### src/rtl/dut_readback_if.sv
// dut_readback_if: request/result and DUT-probe signals of the bit-serial readback engine.
interface dut_readback_if;
  logic        start;
  logic        abort;
  logic [31:0] operand;
  logic [31:0] dut_input;
  logic [31:0] dut_signal_select;
  logic        dut_output;
  logic        busy;
  logic        done;
  logic [31:0] result;
  modport master (
    output start, abort, operand, dut_output,
    input  dut_input, dut_signal_select, busy, done, result
  );
  modport slave (
    input  start, abort, operand, dut_output,
    output dut_input, dut_signal_select, busy, done, result
  );
endinterface

### src/rtl/dut_readback.sv
// dut_readback: applies an operand to a DUT and rebuilds its 32-bit result one selected bit at a time.
module dut_readback #(
  parameter int SETTLE_CYCLES = 2
) (
  input logic          clk,
  input logic          rst_n,
  dut_readback_if.slave bus
);
  typedef enum logic [1:0] {IDLE, SETTLE, DONE} state_t;
  localparam logic [7:0] LAST = 8'(SETTLE_CYCLES - 1);
  state_t      state_q, state_d;
  logic [7:0]  cnt_q, cnt_d;
  logic [4:0]  sel_q, sel_d;
  logic [31:0] work_q, work_d;
  logic [31:0] in_q, in_d;
  logic [31:0] res_q, res_d;
  logic        busy_q, busy_d;
  logic        done_q, done_d;
  always_ff @(posedge clk or negedge rst_n) begin
    if (!rst_n) begin
      state_q <= IDLE;
      cnt_q   <= '0;
      sel_q   <= '0;
      work_q  <= '0;
      in_q    <= '0;
      res_q   <= '0;
      busy_q  <= 1'b0;
      done_q  <= 1'b0;
    end else begin
      state_q <= state_d;
      cnt_q   <= cnt_d;
      sel_q   <= sel_d;
      work_q  <= work_d;
      in_q    <= in_d;
      res_q   <= res_d;
      busy_q  <= busy_d;
      done_q  <= done_d;
    end
  end
  // Abort wins over the sampling edge; the working word is only published from DONE.
  always_comb begin
    state_d = state_q;
    cnt_d   = cnt_q;
    sel_d   = sel_q;
    work_d  = work_q;
    in_d    = in_q;
    res_d   = res_q;
    done_d  = 1'b0;
    case (state_q)
      IDLE: if (bus.start) begin
        state_d = SETTLE;
        in_d    = bus.operand;
        sel_d   = '0;
        cnt_d   = '0;
        work_d  = '0;
      end
      SETTLE: if (bus.abort) begin
        state_d = IDLE;
        sel_d   = '0;
        cnt_d   = '0;
      end else if (cnt_q == LAST) begin
        work_d[sel_q] = bus.dut_output;
        cnt_d         = '0;
        state_d       = (sel_q == 5'd31) ? DONE : SETTLE;
        sel_d         = (sel_q == 5'd31) ? sel_q : sel_q + 5'd1;
      end else begin
        cnt_d = cnt_q + 8'd1;
      end
      DONE: begin
        state_d = IDLE;
        res_d   = work_q;
        done_d  = 1'b1;
      end
      default: state_d = IDLE;
    endcase
    busy_d = (state_d != IDLE);
  end
  assign bus.dut_input         = in_q;
  assign bus.dut_signal_select = {27'b0, sel_q};
  assign bus.busy              = busy_q;
  assign bus.done              = done_q;
  assign bus.result            = res_q;
endmodule

### src/flat_wrapper.sv
// flat-port wrapper written by rule: the top's interface ports become plain ports
module dut_readback_flat 
#(
  parameter int SETTLE_CYCLES = 2
)
  (clk, rst_n, bus_start, bus_abort, bus_operand, bus_dut_output, bus_dut_input, bus_dut_signal_select, bus_busy, bus_done, bus_result);
  dut_readback_if bus_i ();
  input logic clk;
  input logic rst_n;
  input wire logic [$bits(bus_i.start)-1:0] bus_start;
  input wire logic [$bits(bus_i.abort)-1:0] bus_abort;
  input wire logic [$bits(bus_i.operand)-1:0] bus_operand;
  input wire logic [$bits(bus_i.dut_output)-1:0] bus_dut_output;
  output wire logic [$bits(bus_i.dut_input)-1:0] bus_dut_input;
  output wire logic [$bits(bus_i.dut_signal_select)-1:0] bus_dut_signal_select;
  output wire logic [$bits(bus_i.busy)-1:0] bus_busy;
  output wire logic [$bits(bus_i.done)-1:0] bus_done;
  output wire logic [$bits(bus_i.result)-1:0] bus_result;
  assign bus_i.start = bus_start;
  assign bus_i.abort = bus_abort;
  assign bus_i.operand = bus_operand;
  assign bus_i.dut_output = bus_dut_output;
  assign bus_dut_input = bus_i.dut_input;
  assign bus_dut_signal_select = bus_i.dut_signal_select;
  assign bus_busy = bus_i.busy;
  assign bus_done = bus_i.done;
  assign bus_result = bus_i.result;
  dut_readback #(.SETTLE_CYCLES(SETTLE_CYCLES)) u_core (.clk(clk), .rst_n(rst_n), .bus(bus_i));
endmodule
### config.mk
export PLATFORM = ihp-sg13g2
export DESIGN_NAME = dut_readback_flat
export DESIGN_NICKNAME = d
export VERILOG_FILES = /design/src/rtl/dut_readback_if.sv /design/src/rtl/dut_readback.sv /design/src/flat_wrapper.sv
export SDC_FILE = /design/constraint.sdc
export NUM_CORES = 1
export LEC_CHECK = 0
export ABC_AREA = 1
export BUFFER_PORTS_ARGS = -buffer_cell sg13g2_buf_2
export CAP_MARGIN = 40
export CORE_ASPECT_RATIO = 0.8
export CORE_MARGIN = 24
export CORE_UTILIZATION = 39
export DETAILED_ROUTE_END_ITERATION = 16
export REMOVE_ABC_BUFFERS = 1
export SLEW_MARGIN = 25
export SYNTH_ARGS = -nofsm -noshare
export SYNTH_HDL_FRONTEND = slang
export SYNTH_SLANG_ARGS = --single-unit
### constraint.sdc
create_clock -name clk -period 0.95 [get_ports clk]
set_input_delay 0.095 -clock clk [delete_from_list [all_inputs] [get_ports clk]]
set_output_delay 0.095 -clock clk [all_outputs]
set_load 0.02 [all_outputs]
### ihp-sg13g2_excerpts/config.mk
# Excerpt of ihp-sg13g2/config.mk
# The design's config.mk overrides what is set with ?=.
export DONT_USE_CELLS += \
sg13g2_lgcp_1 \
sg13g2_sighold \
sg13g2_slgcp_1 \
sg13g2_dfrbp_2
export MIN_ROUTING_LAYER    ?= Metal2
export MAX_ROUTING_LAYER    ?= Metal5
### ihp-sg13g2_excerpts/tech.lef
# Excerpt of ihp-sg13g2/lef/sg13g2_tech.lef
LAYER Metal1
  TYPE ROUTING ;
  DIRECTION HORIZONTAL ;
  PITCH 0.42 ;
  WIDTH 0.16 ;
END Metal1
LAYER Metal2
  TYPE ROUTING ;
  DIRECTION VERTICAL ;
  PITCH 0.48 ;
  WIDTH 0.20 ;
END Metal2
LAYER Metal3
  TYPE ROUTING ;
  DIRECTION HORIZONTAL ;
  PITCH 0.42 ;
  WIDTH 0.20 ;
END Metal3
LAYER Metal4
  TYPE ROUTING ;
  DIRECTION VERTICAL ;
  PITCH 0.48 ;
  WIDTH 0.20 ;
END Metal4
LAYER Metal5
  TYPE ROUTING ;
  DIRECTION HORIZONTAL ;
  PITCH 0.42 ;
  WIDTH 0.20 ;
END Metal5
# Excerpt of ihp-sg13g2/lef/sg13g2_stdcell.lef
SITE CoreSite
  CLASS CORE ;
  SIZE 0.48 BY 3.78 ;
END CoreSite
### ihp-sg13g2_excerpts/setRC.tcl
# Excerpt of ihp-sg13g2/setRC.tcl
# kohm/um and pF/um, for estimates until the routed wires are extracted.
set_layer_rc -layer Metal2 -resistance 2.53519E-03 -capacitance 1.69121E-04
set_layer_rc -layer Metal3 -resistance 1.54329E-03 -capacitance 1.82832E-04
set_layer_rc -layer Metal4 -resistance 6.31424E-04 -capacitance 1.66454E-04
set_layer_rc -layer Metal5 -resistance 6.84051E-04 -capacitance 8.57431E-05
set_wire_rc -signal -resistance 2.07259E-03 -capacitance 1.73072E-04
set_wire_rc -clock -resistance 2.48603E-03 -capacitance 1.44812E-04
### ihp-sg13g2_excerpts/cells.lib
/* An excerpt, not the whole library; the values are those that the flow read. Cells: for some kinds
   of gate, the type with the most instances after synthesis (run 1). Some cells of the worst setup
   path after synthesis (run 1) are included. Some of that path's arcs have their delay table, in
   full. Everything else is left out. */
/* ihp-sg13g2/lib/sg13g2_stdcell_typ_1p20V_25C.lib */
library (sg13g2_stdcell_typ_1p20V_25C) {
  delay_model : table_lookup;
  capacitive_load_unit (1,pf);
  leakage_power_unit : "1pW";
  time_unit : "1ns";
  voltage_unit : "1V";
  nom_temperature : 25;
  nom_voltage : 1.2;
  operating_conditions (sg13g2_stdcell_typ_1p20V_25C) {
    process : 1;
    temperature : 25;
    voltage : 1.2;
  }
  lu_table_template (TIMING_DELAY_7x7ds1) {
    variable_1 : input_net_transition;
    variable_2 : total_output_net_capacitance;
  }
  cell (sg13g2_buf_1) {
    area : 7.2576;
    cell_leakage_power : 110.317;
    pin (X) {
      direction : "output";
      function : "A";
      max_capacitance : 0.3;
    }
    pin (A) {
      direction : "input";
      capacitance : 0.00226339;
      rise_capacitance : 0.00229273;
      fall_capacitance : 0.00223405;
    }
  }
  cell (sg13g2_buf_16) {
    area : 45.36;
    pin (X) {
      direction : "output";
      function : "A";
      max_capacitance : 4.8;
      timing () {
        related_pin : "A";
        timing_sense : positive_unate;
        timing_type : combinational;
        cell_rise (TIMING_DELAY_7x7ds1) {
          index_1 ("0.0186, 0.0966, 0.174, 0.3294, 0.6408, 1.263, 2.5074");
          index_2 ("0.001, 0.3744, 0.624, 1.0368, 1.728, 2.88, 4.8");
          values ( \
            "0.0559696, 0.129942, 0.174003, 0.246122, 0.366899, 0.567565, 0.901839", \
            "0.09361, 0.168776, 0.212744, 0.284899, 0.405533, 0.606663, 0.940961", \
            "0.118026, 0.195208, 0.238981, 0.311206, 0.431669, 0.632459, 0.966917", \
            "0.153532, 0.234971, 0.278392, 0.350112, 0.470125, 0.670778, 1.00496", \
            "0.20233, 0.294003, 0.336776, 0.408536, 0.527923, 0.72739, 1.06152", \
            "0.267844, 0.375442, 0.419163, 0.490642, 0.60992, 0.808407, 1.14129", \
            "0.357741, 0.487835, 0.534002, 0.609052, 0.728364, 0.926306, 1.25873" \
          );
        }
      }
    }
    pin (A) {
      direction : "input";
      capacitance : 0.0170499;
      rise_capacitance : 0.0173358;
      fall_capacitance : 0.016764;
    }
  }
  cell (sg13g2_dfrbpq_1) {
    area : 48.9888;
    cell_leakage_power : 510.516;
    pin (Q) {
      direction : "output";
      function : "IQ";
      max_capacitance : 0.3;
      timing () {
        related_pin : "CLK";
        timing_sense : non_unate;
        timing_type : rising_edge;
        cell_rise (TIMING_DELAY_7x7ds1) {
          index_1 ("0.0186, 0.0966, 0.174, 0.3294, 0.6408, 1.263, 2.5074");
          index_2 ("0.001, 0.0234, 0.039, 0.0648, 0.108, 0.18, 0.3");
          values ( \
            "0.156312, 0.221556, 0.264872, 0.336742, 0.456284, 0.655461, 0.98727", \
            "0.193883, 0.259702, 0.303134, 0.374646, 0.494267, 0.693571, 1.02603", \
            "0.219552, 0.28525, 0.328671, 0.400172, 0.519756, 0.718981, 1.05283", \
            "0.258003, 0.323679, 0.367198, 0.438686, 0.558207, 0.75734, 1.0894", \
            "0.313349, 0.378983, 0.422406, 0.494019, 0.613563, 0.812697, 1.14462", \
            "0.389671, 0.455303, 0.498808, 0.570266, 0.689911, 0.889149, 1.22102", \
            "0.492522, 0.55849, 0.601935, 0.673454, 0.793027, 0.992345, 1.32417" \
          );
        }
      }
    }
    pin (CLK) {
      direction : "input";
      capacitance : 0.00276968;
      rise_capacitance : 0.00296935;
      fall_capacitance : 0.00253673;
    }
    pin (D) {
      direction : "input";
      capacitance : 0.00141962;
      rise_capacitance : 0.00140953;
      fall_capacitance : 0.00142972;
    }
    pin (RESET_B) {
      direction : "input";
      capacitance : 0.00508666;
      rise_capacitance : 0.00509659;
      fall_capacitance : 0.00507838;
    }
    ff (IQ,IQN) {
      clear : "RESET_B'";
      clocked_on : "CLK";
      next_state : "D";
    }
  }
  cell (sg13g2_mux2_1) {
    area : 18.144;
    cell_leakage_power : 246.339;
    pin (X) {
      direction : "output";
      function : "(!S*A0)+(S*A1)";
      max_capacitance : 0.3;
    }
    pin (A0) {
      direction : "input";
      capacitance : 0.00278055;
      rise_capacitance : 0.00282301;
      fall_capacitance : 0.00273808;
    }
    pin (A1) {
      direction : "input";
      capacitance : 0.00288461;
      rise_capacitance : 0.0029269;
      fall_capacitance : 0.00284232;
    }
    pin (S) {
      direction : "input";
      capacitance : 0.00505031;
      rise_capacitance : 0.00509659;
      fall_capacitance : 0.00500403;
    }
  }
  cell (sg13g2_nand2_1) {
    area : 7.2576;
    cell_leakage_power : 81.2456;
    pin (Y) {
      direction : "output";
      function : "!(A*B)";
      max_capacitance : 0.3;
    }
    pin (A) {
      direction : "input";
      capacitance : 0.00288593;
      rise_capacitance : 0.00292764;
      fall_capacitance : 0.00284422;
    }
    pin (B) {
      direction : "input";
      capacitance : 0.00297812;
      rise_capacitance : 0.00309603;
      fall_capacitance : 0.0028602;
    }
  }
  cell (sg13g2_nand2b_2) {
    area : 14.5152;
    pin (Y) {
      direction : "output";
      function : "!(!A_N*B)";
      max_capacitance : 0.6;
      timing () {
        related_pin : "B";
        timing_sense : negative_unate;
        timing_type : combinational;
        cell_fall (TIMING_DELAY_7x7ds1) {
          index_1 ("0.0186, 0.0966, 0.174, 0.3294, 0.6408, 1.263, 2.5074");
          index_2 ("0.001, 0.0468, 0.078, 0.1296, 0.216, 0.36, 0.6");
          values ( \
            "0.0274965, 0.129096, 0.195818, 0.305778, 0.489816, 0.795967, 1.30659", \
            "0.0485484, 0.170376, 0.237851, 0.348011, 0.532262, 0.838785, 1.34963", \
            "0.0602434, 0.206255, 0.277839, 0.389677, 0.573805, 0.880281, 1.39175", \
            "0.0761152, 0.262702, 0.346226, 0.467526, 0.655995, 0.963397, 1.47363", \
            "0.099079, 0.347005, 0.453088, 0.598841, 0.810331, 1.13004, 1.64208", \
            "0.131598, 0.468002, 0.607383, 0.796731, 1.05601, 1.42521, 1.97253", \
            "0.178514, 0.631787, 0.824381, 1.07649, 1.41881, 1.88333, 2.53376" \
          );
        }
      }
    }
    pin (A_N) {
      direction : "input";
      capacitance : 0.00219968;
      rise_capacitance : 0.00223209;
      fall_capacitance : 0.00216728;
    }
    pin (B) {
      direction : "input";
      capacitance : 0.00561566;
      rise_capacitance : 0.00570838;
      fall_capacitance : 0.00552294;
    }
  }
  cell (sg13g2_nor2_1) {
    area : 7.2576;
    cell_leakage_power : 82.9235;
    pin (Y) {
      direction : "output";
      function : "!(A+B)";
      max_capacitance : 0.3;
    }
    pin (A) {
      direction : "input";
      capacitance : 0.00304068;
      rise_capacitance : 0.00301218;
      fall_capacitance : 0.00306918;
    }
    pin (B) {
      direction : "input";
      capacitance : 0.00291906;
      rise_capacitance : 0.00299277;
      fall_capacitance : 0.00284534;
    }
  }
}
After elaboration in Yosys (flattened, before gate mapping)
Index checks and enable logic that the tools add are counted.
{"block": "classes", "n_reduce_logical": 8, "order_cmp": 2, "mux": 22, "add_sub_neg": 2, "eq_ne": 9}
{"op": "32-bit two-way mux", "n": 3}
{"op": "32-bit one-hot mux with 2 select lines", "n": 1}
{"op": "32-bit bitwise mux", "n": 1}
{"op": "8-bit two-way mux", "n": 3}
{"op": "5-bit two-way mux", "n": 4}
{"op": "8-bit one-hot mux with 2 select lines", "n": 1}
{"op": "5-bit one-hot mux with 2 select lines", "n": 1}
{"op": "8-bit by 1-bit adder with 8-bit output (second input constant)", "n": 1}
{"op": "8-bit by 1-bit equality test with 1-bit output (second input constant)", "n": 1}
{"op": "2-bit two-way mux", "n": 4}
{"op": "4-bit AND reduction", "n": 2}
{"op": "5-bit by 6-bit less-than comparator with 1-bit output (second input constant)", "n": 1}
{"op": "5-bit by 1-bit adder with 5-bit output (second input constant)", "n": 1}
{"op": "1-bit demux with 5-bit select", "n": 1}
{"op": "5-bit equality test (second input constant)", "n": 1}
{"op": "5-bit by 1-bit >= comparator with 1-bit output (second input constant)", "n": 1}
{"op": "2-bit inequality test (second input constant)", "n": 2}
{"op": "2-bit one-hot mux with 2 select lines", "n": 1}
{"op": "2-bit AND reduction", "n": 2}
{"op": "2-bit nonzero test", "n": 2}
{"op": "3-bit by 2-bit inequality test with 1-bit output (second input constant)", "n": 1}
{"op": "3-bit inequality test (second input constant)", "n": 1}
{"op": "2-bit by 1-bit equality test with 1-bit output (second input constant)", "n": 1}
{"op": "2-bit equality test (second input constant)", "n": 1}
{"op": "4 further kinds", "n": 5}
{"block": "totals", "inputBits": 37, "out_inout_bits": 98, "register_bits": 113, "elab_cells": 51}

Depth between registers and ports, before layout
Gate-level depths: netlist (run 1).
{"block": "logic_depth", "depth_word": 8, "ltp_mapped": 11, "depth_no_buf": 9}

Worst setup path before layout (run 1)
OpenSTA, ideal clock, no wires.
{"block": "synth_timing", "path_kind": "reg2reg", "startpoint": "register u_core.sel_q[0]", "endpoint": "register u_core.sel_q[4]", "required_time_ns": 0.834, "period_less_slack_ns": 1.054, "t_arrival_ns": 0.938, "path_stages_with_launch": 11, "path_slack_ns": -0.104, "path_buffers": 2, "setup_ns": 0.116, "path_cell_list": "dfrbpq_1 > buf_16 > nand2_2 > buf_8 > nor2_2 > nand2b_2 > nand2_2 > nand2_2 > nand2_2 > nand2_1 > nand2_1"}
{"block": "synth_via", "elab_chain_cells": 5, "word_cells_on_any_way": 8, "cone_classes": "add/sub: 1; eq/ne: 2; mux: 4; reduce/logical: 1"}
{"item": "from (decl)", "line": "dut_readback.sv:13", "rtl": "logic [4:0] sel_q, sel_d;"}
{"item": "from (signal assigned)", "line": "dut_readback.sv:32", "rtl": "sel_q <= sel_d;"}
{"item": "5-bit by 1-bit adder with 5-bit output", "line": "dut_readback.sv:65", "rtl": "sel_d = (sel_q == 5'd31) ? sel_q : sel_q + 5'd1;"}
{"item": "5-bit two-way mux", "line": "dut_readback.sv:65"}
{"item": "5-bit two-way mux", "line": "dut_readback.sv:61", "rtl": "end else if (cnt_q == LAST) begin"}
{"item": "5-bit two-way mux", "line": "dut_readback.sv:57", "rtl": "SETTLE: if (bus.abort) begin"}
{"item": "5-bit one-hot mux with 2 select lines", "line": "dut_readback.sv:49", "rtl": "case (state_q)"}
Parallel ways exist; a longest one is shown, timed or not. The select of a mux whose other input is x is not followed.
A chain may end at the register's enable or synchronous reset.

Worst setup path after layout (run 1)
{"block": "layout_timing", "startpoint": "register u_core.state_q[0]", "endpoint": "register u_core.res_q[26] (netlist: u_core.bus.result[26])"}
{"block": "layout_via", "elab_chain_cells": 1}
{"item": "from (decl)", "line": "dut_readback.sv:11", "rtl": "state_t state_q, state_d;"}
{"item": "from (signal assigned)", "line": "dut_readback.sv:30", "rtl": "state_q <= state_d;"}
{"item": "2-bit equality test", "line": "dut_readback.sv:49"}
{"item": "to (signal assigned)", "line": "dut_readback.sv:35", "rtl": "res_q <= res_d;"}
{"item": "to (decl)", "line": "dut_readback.sv:16", "rtl": "logic [31:0] res_q, res_d;"}
No other way between the ends.

The excerpt's cells in the synthesized netlist (run 1)
{"cell_type": "nand2_1", "n": 118, "area_um2": 856.4}
{"cell_type": "dfrbpq_1", "n": 113, "area_um2": 5535.7}
{"cell_type": "mux2_1", "n": 64, "area_um2": 1161.2}
{"cell_type": "nor2_1", "n": 38, "area_um2": 275.8}
{"cell_type": "buf_1", "n": 36, "area_um2": 261.3}
{"cell_type": "nand2b_2", "n": 2, "area_um2": 29.0}
{"cell_type": "buf_16", "n": 1, "area_um2": 45.4}
{"cell_type": "other types (20)", "n": 201, "area_um2": 1946.9}
{"cell_type": "total", "n": 573, "area_um2": 10111.7}

Worst setup path after synthesis (run 1), arc by arc
OpenSTA, ideal clock, no wires.
{"block": "synth_path_start", "path_kind": "reg2reg", "launch_clk_at_ns": 0.0000}
{"cell_type": "dfrbpq_1", "arc": "CLK->Q", "edge_in_out": "rise->rise", "input_transition_ns": 0.0000, "load_cap_pF": 0.0373, "arc_delay_ns": 0.2511}
{"cell_type": "buf_16", "arc": "A->X", "edge_in_out": "rise->rise", "input_transition_ns": 0.1589, "load_cap_pF": 0.0293, "arc_delay_ns": 0.1191}
{"cell_type": "nand2_2", "arc": "A->Y", "edge_in_out": "rise->fall", "input_transition_ns": 0.0280, "load_cap_pF": 0.0084, "arc_delay_ns": 0.0470}
{"cell_type": "buf_8", "arc": "A->X", "edge_in_out": "fall->fall", "input_transition_ns": 0.0529, "load_cap_pF": 0.0330, "arc_delay_ns": 0.0907}
{"cell_type": "nor2_2", "arc": "B->Y", "edge_in_out": "fall->rise", "input_transition_ns": 0.0289, "load_cap_pF": 0.0175, "arc_delay_ns": 0.0853}
{"cell_type": "nand2b_2", "arc": "B->Y", "edge_in_out": "rise->fall", "input_transition_ns": 0.0902, "load_cap_pF": 0.0111, "arc_delay_ns": 0.0734}
{"cell_type": "nand2_2", "arc": "B->Y", "edge_in_out": "fall->rise", "input_transition_ns": 0.0574, "load_cap_pF": 0.0118, "arc_delay_ns": 0.0543}
{"cell_type": "nand2_2", "arc": "A->Y", "edge_in_out": "rise->fall", "input_transition_ns": 0.0441, "load_cap_pF": 0.0197, "arc_delay_ns": 0.0784}
{"cell_type": "nand2_2", "arc": "A->Y", "edge_in_out": "fall->rise", "input_transition_ns": 0.0728, "load_cap_pF": 0.0146, "arc_delay_ns": 0.0580}
{"cell_type": "nand2_1", "arc": "A->Y", "edge_in_out": "rise->fall", "input_transition_ns": 0.0492, "load_cap_pF": 0.0029, "arc_delay_ns": 0.0475}
{"cell_type": "nand2_1", "arc": "B->Y", "edge_in_out": "fall->rise", "input_transition_ns": 0.0348, "load_cap_pF": 0.0014, "arc_delay_ns": 0.0330}
{"block": "synth_capture", "t_arrival_ns": 0.9380, "required_time_ns": 0.8335, "path_slack_ns": -0.1045}

==> summary.md, run 1 <==
| Metric | Value |
|---|---|
| Clk pin slew, worst setup/hold paths | 0.02 ns |
| Total clock sinks | 113 |
| Final-report setup violation count | 67 |
| Routed vias | 4958 |
| Area of the multi-input gates | 0.00379 mm2 |
| Layout Skew | 0.0159 ns |
| Netlist cell types | 27 |
| Die area | 0.0438 mm2 |
| Fillers | 1224 |
| Vias in the first global route | 5180 |
| Sw Ratio | 24.0% |
| Largest net degree at the start of global routing | 17 |
| 1st-iter DRT viols | 290 |
| H-tree lvl count | 5 |
| Slew headroom | 91.5% |
| Number of buffers created by CTS | 49 |
| DRC | 0 |
| FP Rows | 37 |
| Tightest Hold Check Type | input pin to async pin |
| GRT overflow | 0 |
| Post-synthesis sequential area ratio | 54.7% |
| Setup CP Type | register to register |
| # diodes | 0 |
| Least-Margin Pin Slew | 0.213 ns |
| Int Power | 15.0 mW |
| Worst-Skew Late Latency | 0.37 ns |
| Switching power of the nets | 4.76 mW |
| Total Wirelength | 24500 um |
| XOR/XNOR Fraction of Synth Area | 0% |
| Period minus WS final | 1.06 ns |
| Die width | 228 um |
| RSZ-0062 raised after global routing | yes |
| CTS tree | done |
| First-pass GRT wire length | 36800 um |
| Combinational share of power | 25.6% |
| Peak supply drop | 27400 uV |
| Synth Flop Type | dfrbpq_1 |
| CP endpoint kind | register |
| Leak | 795 nW |
| Worst setup SP type | register |
| Gpl congestion | 0.595 |
| Arrival @ worst endpoint | 1.30 ns |
| Synthesized area | 0.0101 mm2 |
| Final-stage net count | 912 |
| Outcome | finished with violations |
| Area Growth Syn to Fin | 47.3% |
| Max-cap violations | 0 |
| Cell Count Post-Placement | 767 |
| Initial antenna violation count | 0 |
| Cells after synthesis | 573 |
| Simple logic cell fraction of the synthesized area | 22.2% |
| Main area contributors after synthesis | dfrbpq_1 55%, mux2_1 11%, nand2_1 8.5%, nand3_1 3.8%, nand4_1 3.6% |
| Final Power | 19.8 mW |
| Antenna viol nets, final | 0 |
| Multiplexer share of the synthesized area | 11.5% |
| Avg WL per Cell | 27.6 um |
| Post-synth top area cell | dfrbpq_1 |
| Most frequent cells after synthesis | 118 x nand2_1, 113 x dfrbpq_1, 64 x mux2_1 |
| Fmax | 946 MHz |
| #FFs+latches synth | 113 |
| DRT Pass-1 Iters | 4 |
| Fin cells | 888 |
| HPWL after detailed placement | 16900 um |
| Die H | 192 um |
| FF/Latch Area | 0.00555 mm2 |
| Failing checks | max-fanout violations, negative setup slack |
| Seq pwr share | 39.1% |
| # IOs | 135 |
| Tcrit/Tclk final | 111% |
| Pins over their fanout limit | 1 |
| Share of cells above drive strength 1 | 35.1% |
| CORE AREA | 0.0252 mm2 |
| Compound-Gate Fraction of Synth Area | 2.24% |
| Power density over the cells | 1330 mW/mm2 |
| Count leader, synth | nand2_1 |
| Main combinational cell family by area after synthesis | simple AND/OR/NAND/NOR gates |
| Worst-case clock buffer depth | 3 |
| WP data required | 1.20 ns |
| Clock power share | 35.3% |
| Fin. Hold Viols | 0 |
| GRT Overall Usage | 7.35% |
| IO Port Bufs | 107 |
| Post-synthesis average cell area | 17.6 um2 |
| Top cell type's share of synthesized area | 54.7% |
| Vias per cell | 5.58 |
| Fin worst setup slack | -0.107 ns |
| Yosys Warn Count | 1 |
| Pins Over Slew Limit | 0 |
| Starting Density | 40.2% |
| Tap Cells | 0 |
| Root Buffer | buf_8 |
| Worst Path Max Fanout | 7 |
## worst max-delay path, cell delays in order (launching register included)
cell and delay (ns):
dfrbpq_2 0.18, buf_1 0.07, buf_1 0.08, nor2_1 0.15, buf_4 0.18, buf_1 0.12
mux2_1 0.17
## placed cells by master (no fill, tap or decap), types with 9 or more instances in the layout
cell	instances
mux2_1	64
nand2_1	107
buf_4	12
nand4_1	33
buf_1	65
dlygate4sd3_1	32
nand3_1	42
inv_1	45
nand2_2	21
nor3_2	9
dfrbpq_1	104
dfrbpq_2	9
buf_16	17
nor2_2	15
buf_2	134
o21ai_1	16
tielo	27
buf_8	80
nor2_1	27
## power groups by stage
stage / logic [mW] / clock network (mW) / registers [mW]
3_3_place_gp: 4.04 / 0 / 7.72
2_1_floorplan: 1.76 / 0 / 8.07
6_report: 5.07 / 7.00 / 7.74
5_1_grt: 5.43 / 7.33 / 7.78
3_5_place_dp: 4.16 / 0 / 7.73
4_1_cts: 4.74 / 7.06 / 7.71
## layout make-up
| type | count | share of cell area [%] |
|---|---|---|
| Inverter | 38 | 1.51 |
| Tie cell | 27 | 1.32 |
| Sequential cell | 113 | 37.3 |
| Timing Repair Buffer | 291 | 23.8 |
| Multi-Input combinational cell | 355 | 25.5 |
| Clock buffer | 49 | 10.1 |
| Clock inverter | 15 | 0.548 |
## logic make-up (layout without fill, tap and decap cells)
group           count (synthesis)  in the layout
simple gates                  266            266
flops                         113            113
buf+inv                       104            393
mux                            64             64
compound gates                 25             25
other cells                     1             27
## worst paths after layout
| kind | startpoint | end | slack [ns] | cells past startpoint |
|---|---|---|---|---|
| min in group clk | bus_dut_output | u_core.work_q[13]$_DFFE_PN0P_ | 0.13 | 5 |
| min reg2reg | u_core.work_q[30]$_DFFE_PN0P_ | u_core.work_q[30]$_DFFE_PN0P_ | 0.29 | 2 |
| max | u_core.state_q[0]$_DFF_PN0_ | u_core.bus.result[26]$_DFFE_PN0P_ | -0.11 | 6 |
| max reg2reg | u_core.state_q[0]$_DFF_PN0_ | u_core.bus.result[26]$_DFFE_PN0P_ | -0.11 | 6 |
| min | rst_n | u_core.work_q[16]$_DFFE_PN0P_ | 0.12 | 2 |
| max in group asynchronous | rst_n | u_core.bus.dut_input[7]$_DFFE_PN0P_ | 0.58 | 3 |
## registers in the layout, indices dropped and copies added, names as in the netlist
register              flops
u_core.state_q            2
u_core.cnt_q              8
u_core.bus.dut_input     32
u_core.bus.busy           1
u_core.bus.result        32
u_core.sel_q              5
u_core.work_q            32
u_core.bus.done           1
## per-stage QoR
stage | TNS, ns | setup slack [ns] | util, % | instance area, um2 | hold slack (ns)
floorplan | -80.61 | -1.14 | - | 9590 | 0.192
global placement | -1.22 | -0.0386 | 47.3 | 11900 | 0.282
detailed placement | -5.54 | -0.189 | 47.3 | 11900 | 0.282
CTS | -1.89 | -0.0539 | 57.3 | 14400 | 0.108
global route | -6.90 | -0.159 | 59.1 | 14900 | 0.103
finish | -3.00 | -0.107 | 59.1 | 14900 | 0.123
## layer usage
layer   vias up  part of all wire [%]  wire length (um)  track usage [%]
Metal1     2572                     -                 -                -
Metal2     2252                    56             13600             18.8
Metal3      130                    41             10100             11.4
Metal4        4                   3.0               735           0.0405
Metal5        -                 0.090                22                0
## repair_timing
| item | CTS | global route |
|---|---|---|
| resized for setup | 58 | 54 |
| hold buffers | 32 | 0 |
| setup buffers | 9 | 18 |
| endpoints found under the setup margin | 96 | 99 |
| pin swaps | 36 | 31 |
| hold endpoints to repair | 32 | 0 |
Note: power is estimated with default switching activity, not from simulation.
==> inputs of run 2 (changes only) <==
--- a/config.mk
+++ b/config.mk
@@ -8,10 +8,13 @@
 export ABC_AREA = 1
 export BUFFER_PORTS_ARGS = -buffer_cell sg13g2_buf_2
 export CAP_MARGIN = 40
+export CELL_PAD_IN_SITES_DETAIL_PLACEMENT = 1
+export CELL_PAD_IN_SITES_GLOBAL_PLACEMENT = 1
 export CORE_ASPECT_RATIO = 0.8
 export CORE_MARGIN = 24
-export CORE_UTILIZATION = 39
+export CORE_UTILIZATION = 25
 export DETAILED_ROUTE_END_ITERATION = 16
+export PLACE_DENSITY_LB_ADDON = 0.1
 export REMOVE_ABC_BUFFERS = 1
 export SLEW_MARGIN = 25
 export SYNTH_ARGS = -nofsm -noshare
==> summary.md, run 2 (synthesis gave the netlist of run 1 again) <==
| Metric | Value |
|---|---|
| IO Port Bufs | 107 |
| # IOs | 135 |
| 1st-iter DRT viols | 148 |
| Failing checks | max-fanout violations, negative setup slack |
| Crit path launch | u_core.state_q[0]$_DFF_PN0_ |
| GRT overflow | 0 |
| DRT Pass-1 Iters | 4 |
| Fillers | 2683 |
| Initial antenna violation count | 0 |
| Final-stage net count | 935 |
| Final-report setup violation count | 60 |
| CTS tree | done |
| Worst-Skew Late Latency | 0.37 ns |
| Number of buffers created by CTS | 49 |
| Hold_ws | 0.0123 ns |
| Root Buffer | buf_8 |
| Die H | 228 um |
| Outcome | finished with violations |
| Vias per cell | 5.37 |
| Fin worst setup slack | -0.0869 ns |
| Period minus WS final | 1.04 ns |
| HPWL after detailed placement | 19500 um |
| Setup TNS | -2.35 ns |
| Vias in the first global route | 5549 |
| Fin. Hold Viols | 0 |
| First-pass GRT wire length | 39100 um |
| RSZ-0062 raised after global routing | yes |
| CP endpoint kind | register |
| H-tree lvl count | 5 |
| Total Wirelength | 25700 um |
| GRT Overall Usage | 5.51% |
| Worst setup path end | u_core.work_q[28]$_DFFE_PN0P_ |
| CORE AREA | 0.0391 mm2 |
| Setup CP Type | register to register |
| Pins over their fanout limit | 1 |
| Clk pin slew, worst setup/hold paths | 0.02 ns |
| Largest net degree at the start of global routing | 17 |
| DRC | 0 |
| Most frequent cells in the layout | 144 x buf_2, 111 x nand2_1, 103 x dfrbpq_1, 79 x buf_1, 75 x buf_8 |
| Reg2Reg Launch Point | u_core.state_q[0]$_DFF_PN0_ |
| Starting Density | 25.9% |
| Tcrit/Tclk final | 109% |
| Gpl congestion | 0.535 |
| Leak | 1550 nW |
| Tap Cells | 0 |
| Fmax | 964 MHz |
| Routed vias | 4894 |
| Avg WL per Cell | 28.2 um |
| Layout Skew | 0.0107 ns |
| Combinational share of power | 25.9% |
| Int Power | 15.1 mW |
| Worst R2R Path Depth | 7 |
| Die width | 273 um |
| Worst-case clock buffer depth | 3 |
| Worst R2R Setup Slack | -0.09 ns |
| Tightest Hold Check Type | input pin to async pin |
| # diodes | 0 |
| Power density over the cells | 1310 mW/mm2 |
| Max-cap violations | 0 |
| Seq pwr share | 38.7% |
| R2r endpoint | u_core.work_q[28]$_DFFE_PN0P_ |
| Switching power of the nets | 4.78 mW |
| Peak supply drop | 19400 uV |
| Die area | 0.0622 mm2 |
| Arrival @ worst endpoint | 1.29 ns |
| Sw Ratio | 24.0% |
| WP data required | 1.20 ns |
| FP Rows | 46 |
| Pre-CTS setup slack | -0.187 ns |
| Worst Path Max Fanout | 5 |
| Antenna viol nets, final | 0 |
| Commonest non-fill, non-tap cell in the layout | buf_2 |
| Least-Margin Pin Slew | 0.223 ns |
| Total clock sinks | 113 |
| Worst setup SP type | register |
| Area Growth Syn to Fin | 50.0% |
| Clock power share | 35.4% |
| Share of cells above drive strength 1 | 34.6% |
| Slew headroom | 91.1% |
| Pins Over Slew Limit | 0 |
## run 2: cell types whose count changed in the layout (fill, tap and decap cells not counted), moves of 2 or more
cell and delta:
buf_1 +14, buf_2 +10, buf_16 +6, buf_8 -5, nand2_1 +4, nand2_2 -4
nor3_1 +4, nor3_2 -4, a21oi_1 -2, a21oi_2 +2, buf_4 -2, inv_4 +2
## run 2: worst min-delay path by stage
stage,endpoint,slack (ns),cells past startpoint,from
floorplan,u_core.bus.busy$_DFF_PN0_,0.19,0,rst_n
global placement,u_core.work_q[24]$_DFFE_PN0P_,0.28,2,u_core.work_q[24]$_DFFE_PN0P_
detailed placement,u_core.work_q[21]$_DFFE_PN0P_,0.28,2,u_core.work_q[21]$_DFFE_PN0P_
CTS,u_core.bus.dut_input[20]$_DFFE_PN0P_,0.02,1,rst_n
global route,u_core.bus.dut_input[20]$_DFFE_PN0P_,0.02,1,rst_n
finish,u_core.bus.dut_input[20]$_DFFE_PN0P_,0.01,1,rst_n
## run 2: layer usage
metal   wire length, um  up-vias  global-route usage, %
Metal1                -     2612                      -
Metal2            14000     2251                   13.2
Metal3            11600       31                   9.22
Metal4              134        0                 0.0139
Metal5                0        -                      0
## run 2: timing repair
item,CTS,global route
setup buffers,15,22
endpoints found under the setup margin,90,101
hold buffers,32,0
resized for setup,59,51
endpoints found under the hold margin,32,0
pin swaps,56,27
## run 2: power by group through the flow
stage                     clock [mW]  sequential (mW)  combinational (mW)
after global placement             0             7.72                4.38
after CTS                       7.15             7.71                4.94
after global routing            7.45             7.77                5.60
final                           7.04             7.71                5.16
after detailed placement           0             7.75                4.43
after floorplan                    0             8.07                1.76
## run 2: critical path: stages, from the launching register on
cell and delay, ns:
dfrbpq_2 0.20, inv_4 0.03, nor2_2 0.11, buf_2 0.12
and2_2 0.18, buf_2 0.12, nand4_1 0.12, nand2_1 0.05
## run 2: area by class of cell
type / count / area, um2 / area share (%)
Clock inverter: 15 / 81.6 / 0.538
Clock buffer: 49 / 1500 / 9.91
Tie cell: 27 / 196 / 1.29
Inverter: 38 / 234 / 1.54
Multi-Input combinational cell: 355 / 3750 / 24.7
Sequential cell: 113 / 5550 / 36.6
Timing Repair Buffer: 314 / 3860 / 25.4
## run 2: through the flow
step | area [um2] | cells | util [%] | total power [mW]
3_3_place_gp | 12100 | 780 | 31.1 | 12.1
2_1_floorplan | 9590 | 533 | - | 9.83
5_1_grt | 15200 | 911 | 38.8 | 20.8
4_1_cts | 14700 | 890 | 37.6 | 19.8
6_report | 15200 | 911 | 38.8 | 19.9
3_5_place_dp | 12100 | 780 | 31.1 | 12.2
==> inputs of run 3 (changes only) <==
--- a/config.mk
+++ b/config.mk
@@ -12,7 +12,7 @@
 export CELL_PAD_IN_SITES_GLOBAL_PLACEMENT = 1
 export CORE_ASPECT_RATIO = 0.8
 export CORE_MARGIN = 24
-export CORE_UTILIZATION = 25
+export CORE_UTILIZATION = 39
 export DETAILED_ROUTE_END_ITERATION = 16
 export PLACE_DENSITY_LB_ADDON = 0.1
 export REMOVE_ABC_BUFFERS = 1
==> summary.md, run 3 (synthesis gave the netlist of run 1 again) <==
| Metric | Value |
|---|---|
| Metal3 wire length | 10200 um |
| Setup CP Type | register to register |
| GRT Overall Usage | 7.59% |
| Outcome | finished with violations |
| Fillers | 1547 |
| Pre-CTS setup slack | -0.0998 ns |
| Peak supply drop | 17500 uV |
| Die width | 228 um |
| Arrival @ worst endpoint | 1.29 ns |
| Vias in the first global route | 5348 |
| Root Buffer | buf_8 |
| FP Rows | 37 |
| Commonest non-fill, non-tap cell in the layout | buf_2 |
| 1st-iter DRT viols | 206 |
| Initial antenna violation count | 0 |
| Final-report setup violation count | 50 |
| CP endpoint kind | register |
| DRT Pass-1 Iters | 4 |
| Worst-Skew Late Latency | 0.37 ns |
| Least-Margin Pin Slew | 0.216 ns |
| Antenna viol nets, final | 0 |
| Pins Over Slew Limit | 0 |
| Metal2 wire length | 15200 um |
| Starting Density | 40.2% |
| Number of buffers created by CTS | 49 |
| Largest net degree at the start of global routing | 17 |
| Die H | 192 um |
| IO Port Bufs | 107 |
| # diodes | 0 |
| Die area | 0.0438 mm2 |
| Tcrit/Tclk final | 110% |
| RSZ-0062 raised after global routing | yes |
| Share of cells above drive strength 1 | 38.2% |
| Clk pin slew, worst setup/hold paths | 0.02 ns |
| Total clock sinks | 113 |
| Slew headroom | 91.4% |
| Worst setup SP type | register |
| Leak | 680 nW |
| Worst Path Max Fanout | 6 |
| WP data required | 1.19 ns |
| Worst-case clock buffer depth | 3 |
| Tap Cells | 0 |
| Routed vias | 4940 |
| Avg WL per Cell | 28.4 um |
| DRC | 0 |
| Hold_ws | 0.0371 ns |
| Max-cap violations | 0 |
| Fin worst setup slack | -0.0914 ns |
| Fmax | 960 MHz |
| CORE AREA | 0.0252 mm2 |
| HPWL after detailed placement | 18400 um |
| Failing checks | max-fanout violations, negative setup slack |
| CTS tree | done |
| Layout Skew | 0.0110 ns |
| Period minus WS final | 1.04 ns |
| Gpl congestion | 0.524 |
| Fin. Hold Viols | 0 |
| Vias per cell | 5.49 |
| Most frequent cells in the layout | 141 x buf_2, 101 x nand2_1, 101 x dfrbpq_1, 89 x buf_8, 64 x mux2_1 |
| Power density over the cells | 1330 mW/mm2 |
| Total Wirelength | 25500 um |
| Area Growth Syn to Fin | 51.5% |
| # IOs | 135 |
| GRT overflow | 0 |
| Final-stage net count | 923 |
| First-pass GRT wire length | 37900 um |
| Pins over their fanout limit | 1 |
| H-tree lvl count | 5 |
| Metal4 wire len | 180 um |
| Tightest Hold Check Type | input pin to async pin |
-- run 3: where the power goes --
part | switching [mW] | total, mW | internal (mW)
Combinational | 2.62 | 5.62 | 3.00
Sequential | 0.295 | 7.75 | 7.45
Clock | 1.95 | 6.98 | 5.03
Total | 4.87 | 20.3 | 15.5
-- run 3: worst paths after layout --
kind	cells after the start	slack, ns	to	startpoint
setup / recovery	7	-0.09	u_core.work_q[5]$_DFFE_PN0P_	u_core.sel_q[3]$_DFFE_PN0P_
hold / removal	1	0.04	u_core.bus.result[22]$_DFFE_PN0P_	rst_n
setup reg to reg	7	-0.09	u_core.work_q[5]$_DFFE_PN0P_	u_core.sel_q[3]$_DFFE_PN0P_
hold reg to reg	2	0.29	u_core.work_q[24]$_DFFE_PN0P_	u_core.work_q[24]$_DFFE_PN0P_
max in group asynchronous	3	0.58	u_core.bus.dut_input[3]$_DFFE_PN0P_	rst_n
min in group clk	6	0.16	u_core.work_q[16]$_DFFE_PN0P_	bus_dut_output
-- run 3: repair_timing --
item                                    CTS  global route
endpoints found under the setup margin   85           101
pin swaps                                48            51
resized for setup                        71            86
hold buffers                             32             0
setup buffers                             6            25
hold endpoints to repair                 32             0
-- run 3: per-layer routing --
layer   global-route usage [%]  part of all wire (%)
Metal2                    20.0                    59
Metal3                    11.4                    40
Metal4                       0                  0.71
Metal5                       0                     0
-- run 3: area by class of cell --
cell class	instances	area, um2	share of cell area, %
clock buffer	49	1500	9.82
clock inverter	15	81.6	0.533
inverter	38	238	1.55
multi-input combinational	355	3860	25.2
sequential	113	5560	36.3
tie	27	196	1.28
timing repair buffer	302	3880	25.3
-- run 3: worst max-delay path: stages, from the launching register on --
cell      delay (ns)
dfrbpq_2        0.21
buf_1           0.09
nor2_2          0.08
nand2_2         0.10
buf_1           0.14
nor2_1          0.11
nand4_1         0.15
nand2_1         0.06
-- run 3: metrics by stage --
| step | TNS [ns] | std cells | area (um2) | total power, mW | utilization [%] |
|---|---|---|---|---|---|
| 2_1_floorplan | -80.61 | 533 | 9590 | 9.83 | - |
| 3_3_place_gp | -1.80 | 775 | 12000 | 11.9 | 47.7 |
| 3_5_place_dp | -4.54 | 775 | 12000 | 12.0 | 47.7 |
| 4_1_cts | -1.45 | 877 | 14600 | 19.6 | 57.8 |
| 5_1_grt | -5.64 | 899 | 15300 | 21.2 | 60.9 |
| 6_report | -1.81 | 899 | 15300 | 20.3 | 60.9 |
